File: src/rtl/spi_hid_pkg.sv
// spi_hid_pkg -- shared definitions for the SPI HID frame receiver.
//   * command codes sent by the ARM in byte 0 of a frame
//   * payload length (in bytes) per command
//   * receiver FSM state encoding
//   * joystick bit positions inside a JOYx word
package spi_hid_pkg;

    localparam logic [7:0] CMD_JOY0  = 8'h01;
    localparam logic [7:0] CMD_JOY1  = 8'h02;
    localparam logic [7:0] CMD_MOUSE = 8'h04;

    localparam logic [1:0] LEN_JOY   = 2'd1;
    localparam logic [1:0] LEN_MOUSE = 2'd3;

    // JOYx word is {fire2,fire,up,down,left,right}
    localparam int JOY_RIGHT = 0;
    localparam int JOY_FIRE2 = 5;

    typedef enum logic [1:0] {
        ST_IDLE    = 2'd0,
        ST_CMD     = 2'd1,
        ST_PAYLOAD = 2'd2,
        ST_SKIP    = 2'd3
    } state_t;

    function automatic logic cmd_known(input logic [7:0] cmd);
        return (cmd == CMD_JOY0) || (cmd == CMD_JOY1) || (cmd == CMD_MOUSE);
    endfunction

    function automatic logic [1:0] payload_len(input logic [7:0] cmd);
        return (cmd == CMD_MOUSE) ? LEN_MOUSE : LEN_JOY;
    endfunction

endpackage

File: src/rtl/spi_hid_sync.sv
// spi_hid_sync -- brings the asynchronous SPI pins into the CPU clock domain.
// Ports:
//   clk, rst_n            system clock, asynchronous active-low reset
//   spi_ck/nss/mosi       raw SPI pins
//   sck_rise, sck_fall    one-cycle pulses on synchronised SCK edges
//   nss_fall              one-cycle pulse when synchronised NSS goes low
//   nss_high              synchronised NSS level (1 = deselected)
//   mosi                  synchronised MOSI, aligned with sck_rise
// All sync flops reset to 0, so NSS must be seen high before a falling edge
// can be reported; a reset released mid-frame never starts a bogus frame.
module spi_hid_sync (
    input  logic clk,
    input  logic rst_n,
    input  logic spi_ck,
    input  logic spi_nss,
    input  logic spi_mosi,
    output logic sck_rise,
    output logic sck_fall,
    output logic nss_fall,
    output logic nss_high,
    output logic mosi
);

    logic [2:0] raw;
    logic [2:0] meta_q;
    logic [2:0] sync_q;
    logic       sck_prev_q;
    logic       nss_prev_q;

    // bit 0 = SCK, bit 1 = NSS, bit 2 = MOSI
    assign raw = {spi_mosi, spi_nss, spi_ck};

    generate
        for (genvar gi = 0; gi < 3; gi++) begin : g_sync
            always_ff @(posedge clk or negedge rst_n) begin
                if (!rst_n) begin
                    meta_q[gi] <= 1'b0;
                    sync_q[gi] <= 1'b0;
                end else begin
                    meta_q[gi] <= raw[gi];
                    sync_q[gi] <= meta_q[gi];
                end
            end
        end
    endgenerate

    always_ff @(posedge clk or negedge rst_n) begin
        if (!rst_n) begin
            sck_prev_q <= 1'b0;
            nss_prev_q <= 1'b0;
        end else begin
            sck_prev_q <= sync_q[0];
            nss_prev_q <= sync_q[1];
        end
    end

    assign sck_rise = sync_q[0] & ~sck_prev_q;
    assign sck_fall = ~sync_q[0] & sck_prev_q;
    assign nss_fall = ~sync_q[1] & nss_prev_q;
    assign nss_high = sync_q[1];
    assign mosi     = sync_q[2];

endmodule

File: src/rtl/spi_hid_rx.sv
// spi_hid_rx -- SPI-slave receiver for HID frames (joystick / mouse) from the ARM.
// Ports:
//   CLKCPU_A, RESET_n     system clock, asynchronous active-low reset
//   SPI_CK/NSS/MOSI       SPI mode-0 slave inputs (oversampled)
//   SPI_MISO              CORE_ID during byte 0 of a frame, 0 otherwise
//   JOY0, JOY1            {fire2,fire,up,down,left,right}, 1 = pressed
//   MOUSE_BUTTONS         {middle,right,left}
//   MOUSE_DATA            {ycount,xcount}, accumulated 8-bit counters
//   FRAME_STB             one-cycle pulse when a frame is committed
// Optional: define SPI_HID_WATCHDOG_EN to release JOY0/JOY1/MOUSE_BUTTONS
// after TIMEOUT_CYCLES cycles without a committed frame.
module spi_hid_rx
    import spi_hid_pkg::*;
#(
    parameter logic [7:0]  CORE_ID        = 8'hA1,
    parameter logic [23:0] TIMEOUT_CYCLES = 24'd2_000_000
) (
    input  logic        CLKCPU_A,
    input  logic        RESET_n,
    input  logic        SPI_CK,
    input  logic        SPI_NSS,
    input  logic        SPI_MOSI,
    output logic        SPI_MISO,
    output logic [5:0]  JOY0,
    output logic [5:0]  JOY1,
    output logic [2:0]  MOUSE_BUTTONS,
    output logic [15:0] MOUSE_DATA,
    output logic        FRAME_STB
);

    logic sck_rise, sck_fall, nss_fall, nss_high, mosi;

    spi_hid_sync u_sync (
        .clk      (CLKCPU_A),
        .rst_n    (RESET_n),
        .spi_ck   (SPI_CK),
        .spi_nss  (SPI_NSS),
        .spi_mosi (SPI_MOSI),
        .sck_rise (sck_rise),
        .sck_fall (sck_fall),
        .nss_fall (nss_fall),
        .nss_high (nss_high),
        .mosi     (mosi)
    );

    state_t      state_q, state_d;
    logic [6:0]  shift_q, shift_d;
    logic [2:0]  bit_cnt_q, bit_cnt_d;
    logic [1:0]  byte_cnt_q, byte_cnt_d;
    logic [7:0]  cmd_q, cmd_d;
    logic [2:0]  btn_hold_q, btn_hold_d;
    logic [7:0]  dx_hold_q, dx_hold_d;
    logic [7:0]  miso_sr_q, miso_sr_d;
    logic [5:0]  joy0_q, joy0_d, joy1_q, joy1_d;
    logic [2:0]  buttons_q, buttons_d;
    logic [7:0]  mouse_x_q, mouse_x_d, mouse_y_q, mouse_y_d;
    logic        frame_stb_q, frame_stb_d;

    logic [7:0]  rx_byte;
    logic        byte_done;
    logic        commit;

    // rx_byte is the byte as it stands once the current MOSI bit is shifted in
    assign rx_byte   = {shift_q, mosi};
    assign byte_done = sck_rise && (bit_cnt_q == 3'd7);

`ifdef SPI_HID_WATCHDOG_EN
    logic [23:0] wd_cnt_q, wd_cnt_d;
`else
    logic unused_timeout;
    assign unused_timeout = ^TIMEOUT_CYCLES;
`endif

    always_comb begin
        state_d     = state_q;
        shift_d     = shift_q;
        bit_cnt_d   = bit_cnt_q;
        byte_cnt_d  = byte_cnt_q;
        cmd_d       = cmd_q;
        btn_hold_d  = btn_hold_q;
        dx_hold_d   = dx_hold_q;
        miso_sr_d   = miso_sr_q;
        joy0_d      = joy0_q;
        joy1_d      = joy1_q;
        buttons_d   = buttons_q;
        mouse_x_d   = mouse_x_q;
        mouse_y_d   = mouse_y_q;
        frame_stb_d = 1'b0;
        commit      = 1'b0;

        if (sck_rise) begin
            shift_d   = rx_byte[6:0];
            bit_cnt_d = bit_cnt_q + 3'd1;
        end
        // zeros shift in behind CORE_ID, so MISO reads 0 after byte 0
        if (sck_fall) begin
            miso_sr_d = {miso_sr_q[6:0], 1'b0};
        end

        case (state_q)
            ST_IDLE: begin
                shift_d    = '0;
                bit_cnt_d  = '0;
                byte_cnt_d = '0;
                miso_sr_d  = '0;
                if (nss_fall) begin
                    state_d   = ST_CMD;
                    miso_sr_d = CORE_ID;
                end
            end
            ST_CMD: begin
                if (byte_done) begin
                    if (cmd_known(rx_byte)) begin
                        cmd_d      = rx_byte;
                        byte_cnt_d = '0;
                        state_d    = ST_PAYLOAD;
                    end else begin
                        state_d = ST_SKIP;
                    end
                end
            end
            ST_PAYLOAD: begin
                if (byte_done) begin
                    byte_cnt_d = byte_cnt_q + 2'd1;
                    if (byte_cnt_q == payload_len(cmd_q) - 2'd1) begin
                        commit  = 1'b1;
                        state_d = ST_SKIP;
                    end else if (byte_cnt_q == 2'd0) begin
                        btn_hold_d = rx_byte[2:0];
                    end else begin
                        dx_hold_d = rx_byte;
                    end
                end
            end
            default: ; // ST_SKIP: wait for NSS to rise
        endcase

        // Deselect overrides everything, including a byte completing in the
        // same sample: the partial frame is dropped without a commit.
        if (nss_high) begin
            state_d    = ST_IDLE;
            shift_d    = '0;
            bit_cnt_d  = '0;
            byte_cnt_d = '0;
            miso_sr_d  = '0;
            commit     = 1'b0;
        end

`ifdef SPI_HID_WATCHDOG_EN
        // Saturated counter keeps the pad outputs released until a frame lands.
        if (wd_cnt_q == TIMEOUT_CYCLES - 24'd1) begin
            joy0_d    = '0;
            joy1_d    = '0;
            buttons_d = '0;
        end
`endif

        if (commit) begin
            frame_stb_d = 1'b1;
            case (cmd_q)
                CMD_JOY0: joy0_d = rx_byte[JOY_FIRE2:JOY_RIGHT];
                CMD_JOY1: joy1_d = rx_byte[JOY_FIRE2:JOY_RIGHT];
                default: begin
                    // 8-bit modulo add equals the sign-extended delta add
                    buttons_d = btn_hold_q;
                    mouse_x_d = mouse_x_q + dx_hold_q;
                    mouse_y_d = mouse_y_q + rx_byte;
                end
            endcase
        end

`ifdef SPI_HID_WATCHDOG_EN
        if (frame_stb_d) begin
            wd_cnt_d = '0;
        end else if (wd_cnt_q != TIMEOUT_CYCLES - 24'd1) begin
            wd_cnt_d = wd_cnt_q + 24'd1;
        end else begin
            wd_cnt_d = wd_cnt_q;
        end
`endif
    end

    always_ff @(posedge CLKCPU_A or negedge RESET_n) begin
        if (!RESET_n) begin
            state_q     <= ST_IDLE;
            shift_q     <= '0;
            bit_cnt_q   <= '0;
            byte_cnt_q  <= '0;
            cmd_q       <= '0;
            btn_hold_q  <= '0;
            dx_hold_q   <= '0;
            miso_sr_q   <= '0;
            joy0_q      <= '0;
            joy1_q      <= '0;
            buttons_q   <= '0;
            mouse_x_q   <= '0;
            mouse_y_q   <= '0;
            frame_stb_q <= 1'b0;
        end else begin
            state_q     <= state_d;
            shift_q     <= shift_d;
            bit_cnt_q   <= bit_cnt_d;
            byte_cnt_q  <= byte_cnt_d;
            cmd_q       <= cmd_d;
            btn_hold_q  <= btn_hold_d;
            dx_hold_q   <= dx_hold_d;
            miso_sr_q   <= miso_sr_d;
            joy0_q      <= joy0_d;
            joy1_q      <= joy1_d;
            buttons_q   <= buttons_d;
            mouse_x_q   <= mouse_x_d;
            mouse_y_q   <= mouse_y_d;
            frame_stb_q <= frame_stb_d;
        end
    end

`ifdef SPI_HID_WATCHDOG_EN
    always_ff @(posedge CLKCPU_A or negedge RESET_n) begin
        if (!RESET_n) begin
            wd_cnt_q <= '0;
        end else begin
            wd_cnt_q <= wd_cnt_d;
        end
    end
`endif

    assign SPI_MISO      = miso_sr_q[7];
    assign JOY0          = joy0_q;
    assign JOY1          = joy1_q;
    assign MOUSE_BUTTONS = buttons_q;
    assign MOUSE_DATA    = {mouse_y_q, mouse_x_q};
    assign FRAME_STB     = frame_stb_q;

endmodule

File: config.mk
export PLATFORM = asap7
export DESIGN_NAME = spi_hid_rx
export DESIGN_NICKNAME = d
export VERILOG_FILES = /design/src/rtl/spi_hid_pkg.sv /design/src/rtl/spi_hid_sync.sv /design/src/rtl/spi_hid_rx.sv
export SDC_FILE = /design/constraint.sdc
export NUM_CORES = 1
export LEC_CHECK = 0
export BUFFER_PORTS_ARGS = -buffer_cell BUFx2_ASAP7_75t_R
export CELL_PAD_IN_SITES_DETAIL_PLACEMENT = 1
export CELL_PAD_IN_SITES_GLOBAL_PLACEMENT = 1
export CORE_UTILIZATION = 45
export CORNER = BC
export CTS_CLUSTER_DIAMETER = 40
export CTS_CLUSTER_SIZE = 10
export DETAILED_ROUTE_END_ITERATION = 16
export GPL_TIMING_DRIVEN = 0
export PLACE_DENSITY = 0.76
export SYNTH_ARGS = -nofsm -noshare
export SYNTH_HDL_FRONTEND = slang
export SYNTH_SLANG_ARGS = --single-unit
export TNS_END_PERCENT = 20
File: constraint.sdc
# times in ps, capacitances in fF
create_clock -name CLKCPU_A -period 350 [get_ports CLKCPU_A]
set_input_delay 105 -clock CLKCPU_A [delete_from_list [all_inputs] [get_ports CLKCPU_A]]
set_output_delay 105 -clock CLKCPU_A [all_outputs]
set_load 5 [all_outputs]
File: asap7_excerpts/config.mk
# Excerpt of asap7/config.mk
# The design's config.mk overrides what is set with ?=.
export DONT_USE_CELLS          = *x1p*_ASAP7* *xp*_ASAP7*
export DONT_USE_CELLS          += SDF* ICG*
export PLACE_DENSITY ?= 0.60
export MIN_ROUTING_LAYER       ?= M2
export MIN_CLK_ROUTING_LAYER   ?= M4
export MAX_ROUTING_LAYER       ?= M7
File: asap7_excerpts/tech.lef
# Excerpt of asap7/lef/asap7_tech_1x_201209.lef
LAYER M1
  TYPE ROUTING ;
  DIRECTION VERTICAL ;
  PITCH 0.036 ;
  WIDTH 0.018 ;
END M1
LAYER M2
  TYPE ROUTING ;
  DIRECTION HORIZONTAL ;
  WIDTH 0.018 ;
  PITCH 0.045 0.036 ;
END M2
LAYER M3
  TYPE ROUTING ;
  DIRECTION VERTICAL ;
  PITCH 0.036 ;
  WIDTH 0.018 ;
END M3
LAYER M4
  TYPE ROUTING ;
  DIRECTION HORIZONTAL ;
  PITCH 0.048 ;
  WIDTH 0.024 ;
END M4
LAYER M5
  TYPE ROUTING ;
  DIRECTION VERTICAL ;
  PITCH 0.048 ;
  WIDTH 0.024 ;
END M5
LAYER M6
  TYPE ROUTING ;
  DIRECTION HORIZONTAL ;
  PITCH 0.064 ;
  WIDTH 0.032 ;
END M6
LAYER M7
  TYPE ROUTING ;
  DIRECTION VERTICAL ;
  PITCH 0.064 ;
  WIDTH 0.032 ;
  TYPE ROUTING ;
  DIRECTION VERTICAL ;
END M7
# Excerpt of asap7/lef/asap7sc7p5t_28_R_1x_220121a.lef
SITE asap7sc7p5t
  CLASS CORE ;
  SIZE 0.054 BY 0.270 ;
END asap7sc7p5t
File: asap7_excerpts/setRC.tcl
# Excerpt of asap7/setRC.tcl
# kohm/um and fF/um, for estimates until the routed wires are extracted.
set_layer_rc -layer M2 -resistance 4.62311E-02 -capacitance 1.84542E-01
set_layer_rc -layer M3 -resistance 3.63251E-02 -capacitance 1.53955E-01
set_layer_rc -layer M4 -resistance 2.03083E-02 -capacitance 1.89434E-01
set_layer_rc -layer M5 -resistance 1.93005E-02 -capacitance 1.71593E-01
set_layer_rc -layer M6 -resistance 1.18619E-02 -capacitance 1.76146E-01
set_layer_rc -layer M7 -resistance 1.25311E-02 -capacitance 1.47030E-01
set_wire_rc -signal -resistance 3.23151E-02 -capacitance 1.73323E-01
set_wire_rc -clock -resistance 5.13971E-02 -capacitance 1.44549E-01
File: asap7_excerpts/cells.lib
/* Excerpt of the cell library that the flow read, with its values unchanged. Cells: for some kinds
   of gate, the type with the most instances after synthesis. It also covers part of the worst setup
   path after layout. Some of that path's arcs have their delay table, in full. The other tables are
   samples, cut to their first index points. All files have the units and conditions of the first.
   Everything else is left out. */
/* asap7/lib/NLDM/asap7sc7p5t_INVBUF_RVT_FF_nldm_220122.lib.gz */
library (asap7sc7p5t_INVBUF_RVT_FF_nldm_211120) {
  delay_model : table_lookup;
  capacitive_load_unit (1,ff);
  leakage_power_unit : "1pW";
  time_unit : "1ps";
  voltage_unit : "1V";
  nom_temperature : 0;
  nom_voltage : 0.77;
  operating_conditions (PVT_0P77V_0C) {
    process : 1;
    temperature : 0;
    voltage : 0.77;
  }
  lu_table_template (delay_template_7x7_x1) {
    variable_1 : input_net_transition;
    variable_2 : total_output_net_capacitance;
  }
  cell (BUFx2_ASAP7_75t_R) {
    area : 0.0729;
    pin (Y) {
      direction : output;
      function : "A";
      timing () {
        related_pin : "A";
        timing_sense : positive_unate;
        timing_type : combinational;
        cell_fall (delay_template_7x7_x1) {
          index_1 ("5, 10, 20, 40, 80, 160, 320");
          index_2 ("1.44, 2.88, 5.76, 11.52, 23.04, 46.08, 92.16");
          values ( \
            "13.3951, 15.6055, 19.421, 26.363, 39.8217, 66.6058, 120.096", \
            "15.033, 17.2451, 21.0313, 27.9712, 41.4448, 68.2199, 121.71", \
            "18.1586, 20.3794, 24.1683, 31.066, 44.5322, 71.325, 124.821", \
            "22.9131, 25.2633, 29.1814, 36.1697, 49.6531, 76.4239, 129.922", \
            "29.5341, 32.0679, 36.0939, 43.2757, 56.7233, 83.4518, 136.725", \
            "38.7051, 41.5085, 45.8997, 53.2235, 66.7106, 93.3994, 146.873", \
            "51.8613, 55.0698, 59.9474, 67.7138, 81.4166, 108.192, 161.789" \
          );
        }
      }
    }
    pin (A) {
      direction : input;
      capacitance : 0.577042;
      rise_capacitance : 0.577042;
      fall_capacitance : 0.576706;
    }
  }
  cell (INVx1_ASAP7_75t_R) {
    area : 0.04374;
    leakage_power () {
      value : 32.6162;
    }
    pin (Y) {
      direction : output;
      function : "!A";
      timing () {
        related_pin : "A";
        timing_sense : negative_unate;
        timing_type : combinational;
        cell_rise (delay_template_7x7_x1) {
          index_1 ("5, 10, 20, 40, 80, 160, 320");
          index_2 ("0.72, 1.44, 2.88, 5.76, 11.52, 23.04, 46.08");
          values ( \
            "5.14806, 7.10554, 10.9386, 18.4988, 33.611, 63.8098, 124.057", \
            "6.61307, 8.77241, 12.5882, 20.1878, 35.2695, 65.3812, 125.717", \
            "8.68634, 11.5546, 16.0743, 23.6779, 38.7117, 68.7532, 129.057", \
            "11.5826, 15.3862, 21.4407, 30.6086, 45.8807, 76.0423, 136.01", \
            "15.5679, 20.7902, 28.861, 41.2033, 59.6935, 89.9615, 149.886", \
            "21.3729, 28.3053, 39.0587, 55.8996, 80.5968, 117.616, 178.899", \
            "30.1036, 39.2435, 53.6985, 75.924, 109.691, 159.007, 233.942" \
          );
        }
      }
    }
    pin (A) {
      direction : input;
      capacitance : 0.683716;
      rise_capacitance : 0.683678;
      fall_capacitance : 0.683716;
    }
  }
}
/* asap7/lib/NLDM/asap7sc7p5t_SIMPLE_RVT_FF_nldm_211120.lib.gz */
library (asap7sc7p5t_SIMPLE_RVT_FF_nldm_250407) {
  cell (NAND2x1_ASAP7_75t_R) {
    area : 0.08748;
    cell_leakage_power : 73.0228;
    leakage_power () {
      value : 73.0228;
    }
    pin (Y) {
      direction : output;
      function : "(!A) + (!B)";
    }
    pin (A) {
      direction : input;
      capacitance : 1.07898;
      rise_capacitance : 1.07898;
      fall_capacitance : 1.04531;
    }
    pin (B) {
      direction : input;
      capacitance : 1.08055;
      rise_capacitance : 1.07894;
      fall_capacitance : 1.08055;
    }
  }
}
/* asap7/lib/NLDM/asap7sc7p5t_SEQ_RVT_FF_nldm_220123.lib */
library (asap7sc7p5t_SEQ_RVT_FF_nldm_220123) {
  power_lut_template (passive_power_template_7x1) {
    variable_1 : input_transition_time;
  }
  cell (DFFASRHQNx1_ASAP7_75t_R) {
    area : 0.37908;
    leakage_power () {
      value : 190.671;
    }
    pin (QN) {
      direction : output;
      function : "IQN";
    }
    pin (CLK) {
      direction : input;
      capacitance : 0.503152;
      rise_capacitance : 0.503152;
      fall_capacitance : 0.502958;
      internal_power () {
        when : "(!D * !RESETN * !SETN * !QN)";
        rise_power (passive_power_template_7x1) {
          index_1 ("5, 10");
          values ( \
            "0.3345, 0.32966" \
          );
        }
      }
    }
    pin (D) {
      direction : input;
      capacitance : 0.623429;
      rise_capacitance : 0.623429;
      fall_capacitance : 0.620511;
    }
    pin (RESETN) {
      direction : input;
      capacitance : 0.802909;
      rise_capacitance : 0.802909;
      fall_capacitance : 0.800303;
    }
    pin (SETN) {
      direction : input;
      capacitance : 1.16446;
      rise_capacitance : 1.16211;
      fall_capacitance : 1.16446;
    }
    ff (IQN,IQNN) {
      clear : "!SETN";
      clocked_on : "CLK";
      next_state : "!D";
      preset : "!RESETN";
    }
  }
}
**Word-level counts from Yosys, hierarchy flattened**

Index checks and enable logic that the tools add are counted.

- Bits in registers: 81
- Input bits: 5
- Output and inout port bits: 33
- Logic and storage cells: 96

- Add/subtract/negate cells: 5
- Equality and inequality tests: 15
- Multiplexer cells: 28
- Bitwise gates (word level): 9
- Reduce and logical (&&, ||, !) cells: 17

Operators with widths:

| operator | count |
|---|---|
| $mux 8 | 4 |
| $mux 7 | 3 |
| $mux 2 | 10 |
| $add 8x8->8 | 2 |
| $eq 8x1->1 const B | 2 |
| $eq 8x2->1 const B | 2 |
| $eq 8x3->1 const B | 2 |
| $ne 3x2->1 const B | 5 |
| $pmux 2 s3 | 2 |
| $reduce_and 4->1 | 3 |
| $mux 3 | 3 |
| $mux 1 | 6 |
| $not 1->1 | 6 |
| $reduce_and 2->1 | 3 |
| $reduce_bool 3->1 | 2 |
| $reduce_and 5->1 | 1 |
| $logic_not 2->1 | 2 |
| $reduce_bool 4->1 | 1 |
| $add 3x1->3 const B | 1 |
| $and 1x1->1 | 3 |
| $eq 3x3->1 const B | 1 |
| $reduce_and 3->1 | 1 |
| $add 2x1->2 const B | 1 |
| $eq 2x1->1 const B | 1 |
| other kinds (6) | 7 |

**Depth between registers and ports, before layout**

- Depth after elaboration: 9
- Gate-level depth with buffers: 9
- Depth with buffers taken out: 8

**By module**

From an unflattened synthesis, not the netlist that was laid out.

- Cell total of the unflattened synthesis: 410
- Area, all modules: 63.263 sq um

By module, submodules not included:

| module | times used | cells an instance | area an instance (sq um) | sequential area each (sq um) |
|---|---|---|---|---|
| spi_hid_rx | 1 | 392 | 59.530 | 27.673 |
| spi_hid_sync | 1 | 18 | 3.732 | 3.033 |

**Worst setup path before layout**

No wires, ideal clock.

- Path kind: reg-to-reg
- Start: reg shift_q[0]
- End: reg mouse_y_q[6]
- Setup time: 14.7 ps
- Arrival time: 227.6 ps
- Required time: 335.3 ps
- Setup slack: 107.7 ps
- Stages on the path, launching flop included: 10
- Buffers on the path: 1
- Period minus slack after synthesis: 242.3 ps
- Path through: DFFASRHQNx1 > BUFx2 > INVx1 > FAx1 > MAJx2 > OA221x2 > OR3x1 > XNOR2x2 > AND2x2 > XNOR2x2

- Cells in the longest elaborated chain, start to end: 1

Ends and longest elaborated chain:

| what | RTL line | RTL |
|---|---|---|
| from (decl) | spi_hid_rx.sv:47 | `logic [6:0] shift_q, shift_d;` |
| from (signal assigned) | spi_hid_rx.sv:201 | `shift_q <= shift_d;` |
| $add 8x8->8 | spi_hid_rx.sv:167 | `mouse_y_d = mouse_y_q + rx_byte;` |
| to (signal assigned) | spi_hid_rx.sv:212 | `mouse_y_q <= mouse_y_d;` |
| to (decl) | spi_hid_rx.sv:56 | `logic [7:0] mouse_x_q, mouse_x_d, mouse_y_q, mouse_y_d;` |

Every way passes these cells.
A chain may end at the register's enable or synchronous reset.

**Worst setup path after layout**

Same ends and word-level chain as after synthesis.

**The excerpt's cells in the synthesized netlist**

Instances and area:

| library cell | count | area (sq um) |
|---|---|---|
| DFFASRHQNx1 | 81 | 30.705 |
| INVx1 | 66 | 2.887 |
| NAND2x1 | 48 | 4.199 |
| BUFx2 | 21 | 1.531 |
| other types (30) | 213 | 24.524 |
| total | 429 | 63.846 |

**Worst setup path after layout, arc by arc**

With extracted wires. A load is pins plus wire; the timer also models wire resistance, so a delay can differ from the table's value at that load.

- Path kind: reg-to-reg
- Launch clock arrival: 46.2 ps

Arcs:

| library cell | pins | edges | wire delay to the input (ps) | slew at the input (ps) | fanout | load (fF) | arc delay (ps) |
|---|---|---|---|---|---|---|---|
| DFFASRHQNx1 | CLK->QN | rise->fall | 0.0 | 16.5 | 1 | 0.61 | 39.3 |
| BUFx2 | A->Y | fall->fall | 0.0 | 13.3 | 7 | 6.84 | 22.9 |
| INVx1 | A->Y | fall->rise | 0.3 | 21.2 | 6 | 6.98 | 26.9 |
| FAx1 | B->CON | rise->fall | 0.6 | 46.0 | 2 | 2.26 | 29.6 |
| MAJx2 | C->Y | fall->fall | 0.1 | 36.7 | 2 | 2.94 | 29.0 |
| OA221x2 | B2->Y | fall->fall | 0.6 | 13.9 | 1 | 0.69 | 23.8 |
| OR3x1 | B->Y | fall->fall | 0.1 | 8.1 | 1 | 1.01 | 20.8 |
| XNOR2x2 | B->Y | fall->rise | 0.1 | 9.9 | 1 | 0.83 | 20.7 |
| AND2x2 | B->Y | rise->rise | 0.1 | 7.3 | 1 | 1.24 | 14.8 |
| XNOR2x2 | B->Y | rise->rise | 0.1 | 7.8 | 1 | 0.92 | 20.3 |

- Arrival time: 296.5 ps
- Required time: 384.4 ps
- Setup slack: 88.0 ps

==> flow_metrics.env <==
export IMPL_first_global_vias=3885
export IMPL_post_route_period_util=0.749
export IMPL_syn_mean_instance_area_um2=0.149
export IMPL_cts_hold_buffers=0
export IMPL_fin_crit_ps=262
export IMPL_place_gp_congestion=0.534
export IMPL_drv_slew=0
export IMPL_syn_inst=429
export IMPL_grt_pass1_wl_um=1920
export IMPL_fin_nets=566
export IMPL_n_antenna_cell=0
export IMPL_ys_ff_latch=81
export IMPL_start_util=0.463
export IMPL_drc=0
export IMPL_die_x_um=13.9
export IMPL_p_per_area_mw_per_mm2=6640
export IMPL_hold_class="register to register"
export IMPL_viasPerCell=6.33
export IMPL_finalSetupViolations=0
export IMPL_die_h_um=13.9
export IMPL_fin_ws_ps=88.0
export IMPL_rows=43
export IMPL_peakVddDrop_mv=3.17
export IMPL_cts_resized=0
export IMPL_end_kind="register"
export IMPL_fin_skew_ps=2.69
export IMPL_final_antenna_net_count=0
export IMPL_rsz0062_at_grt="false"
export IMPL_status="complete, no violations"
export IMPL_dp_hpwl_um=884
export IMPL_dp_slack_ps=88.8
export IMPL_grt_max_degree=82
export IMPL_tns_ps=0
export IMPL_cp_max_fo=7
export IMPL_drive_above_1_share=0.361
export IMPL_slew_headroom=0.792
export IMPL_worstMarginPinSlew_ps=66.6
export IMPL_dr_pass1_iters=3
export IMPL_cts_tree="done"
export IMPL_numCtsBuffers=9
export IMPL_synth_yosys_seq_area_share=0.481
export IMPL_drt_total_wl_um=1180
export IMPL_coreArea_um2=138
export IMPL_synth_area_leaders="DFFASRHQNx1, NAND2x1, XNOR2x2"
export IMPL_grt_remaining_overflow=0
export IMPL_clk_latency_ps=47
export IMPL_crit_type="register to register"
export IMPL_syn_cell_area_um2=63.8
export IMPL_crit_required_ps=384
export IMPL_port_buffers=37
export IMPL_synthDominantCellAreaShare=0.481
export IMPL_cts_setup_buffers=0
export IMPL_area_growth_pct=17.0
export IMPL_die_area_um2=194
export IMPL_arrival_ps=297
export IMPL_grt_util_all_layers=0.0779
export IMPL_dr_first_iter_drc_count=78
export IMPL_p_leak_uw=0.0395
export IMPL_yosysTopAreaCell="DFFASRHQNx1"
export IMPL_clockRootBuffer="BUFx4"
export IMPL_htreeDepth=3
export IMPL_cts_buffer_depth=2
export IMPL_start_kind="register"
export IMPL_hold_viol=0
export IMPL_post_drt_wl_per_cell_um=1.82
export IMPL_io_pin_count=38
export IMPL_synth_warnings=1
export IMPL_via_count=4087
export IMPL_max_freq_ghz=3.82
export IMPL_yosysUniqueCellTypes=34
export IMPL_power_total_uw=496
export IMPL_max_cap_violations=0
export IMPL_clkSinkCount=81
export IMPL_layout_common_cells="DFFASRHQNx1, TIEHIx1, INVx1, BUFx2, NAND2x1"
export IMPL_clk_pin_slew_worst_paths_ps=17
-- state kept, by name, indices dropped and copies added (netlist names), 2 cells and up --
signal,count
byte_cnt_q,2
state_q,2
JOY0,6
JOY1,6
cmd_q,8
bit_cnt_q,3
u_sync.meta_q,3
miso_sr_q,8
mouse_x_q,8
MOUSE_BUTTONS,3
dx_hold_q,8
mouse_y_q,8
btn_hold_q,3
shift_q,7
-- report_power, final --
group          internal, µW  switching (µW)
Combinational          24.3            42.3
Clock                   106             109
Sequential              210            4.36
-- cell usage after synthesis, drive strengths merged --
cell / n
OA221: 2
TIEHI: 1
AND4: 6
AO32: 4
AO21: 10
NAND2: 48
XOR2: 7
AND5: 6
AND2: 19
OA21: 35
OR2: 9
OR3: 14
OAI22: 1
FA: 2
DFFASRHQN: 81
OA211: 14
INV: 66
AO31: 1
OR5: 3
MAJ: 9
OA22: 4
NOR2: 12
BUF: 25
AOI21: 5
OAI21: 8
XNOR2: 25
OR4: 2
AND3: 10
-- through the flow --
stage          instance area [µm²]  std cells  hold WS, ps  utilization
2_1_floorplan                 67.3        509         30.8            -
3_3_place_gp                  72.6        632         31.2        0.526
3_5_place_dp                  72.6        632         31.3        0.526
4_1_cts                       74.1        644         31.5        0.537
5_1_grt                       74.7        646         32.0        0.542
6_report                      74.7        646         31.2        0.542
-- worst max-delay path, cell delays in order, from the launching register on --
cell and delay, ps:
DFFASRHQNx1 39, BUFx2 23, INVx1 27, FAx1 30, MAJx2 29, OA221x2 24
OR3x1 21, XNOR2x2 21, AND2x2 15, XNOR2x2 20
-- layout make-up --
cell class / count / area [µm²]
Clock buffer: 12 / 1.50
Tap cell: 86 / 2.51
Tie cell: 81 / 3.54
Sequential cell: 81 / 30.7
Timing Repair Buffer: 39 / 3.34
Inverter: 66 / 2.89
Fill cell: 965 / 63.2
Multi-Input combinational cell: 256 / 28.3
Buffer: 25 / 1.94
-- final timing paths --
path	cells past startpoint	startpoint	slack, ps	endpoint
setup / recovery	9	shift_q[0]	88	mouse_y_q[6]
hold / removal	1	u_sync.meta_q[2]	31	u_sync.mosi
setup reg to reg	9	shift_q[0]	88	mouse_y_q[6]
hold reg to reg	1	u_sync.meta_q[2]	31	u_sync.mosi
max in group asynchronous	3	RESET_n	225	state_q[0]
min in group asynchronous	1	RESET_n	50	mouse_x_q[6]
-- routing by layer --
layer	vias up	track usage	wire length (µm)
M5	0	0.0265	28
M7	-	0	0
M6	0	0	0
M3	128	0.163	622
M1	1558	-	-
M4	32	0.0166	57
M2	2369	0.174	469
-- logic make-up after synthesis --
| family | after synthesis | synth area share |
|---|---|---|
| simple gates | 129 | 0.188 |
| buf+inv | 91 | 0.0756 |
| compound gates | 84 | 0.149 |
| flops | 81 | 0.481 |
| xor+xnor | 32 | 0.0808 |
| fa+ha+maj | 11 | 0.0249 |
| other cells | 1 | 0.000685 |
Power figures use the tool's default switching activity.
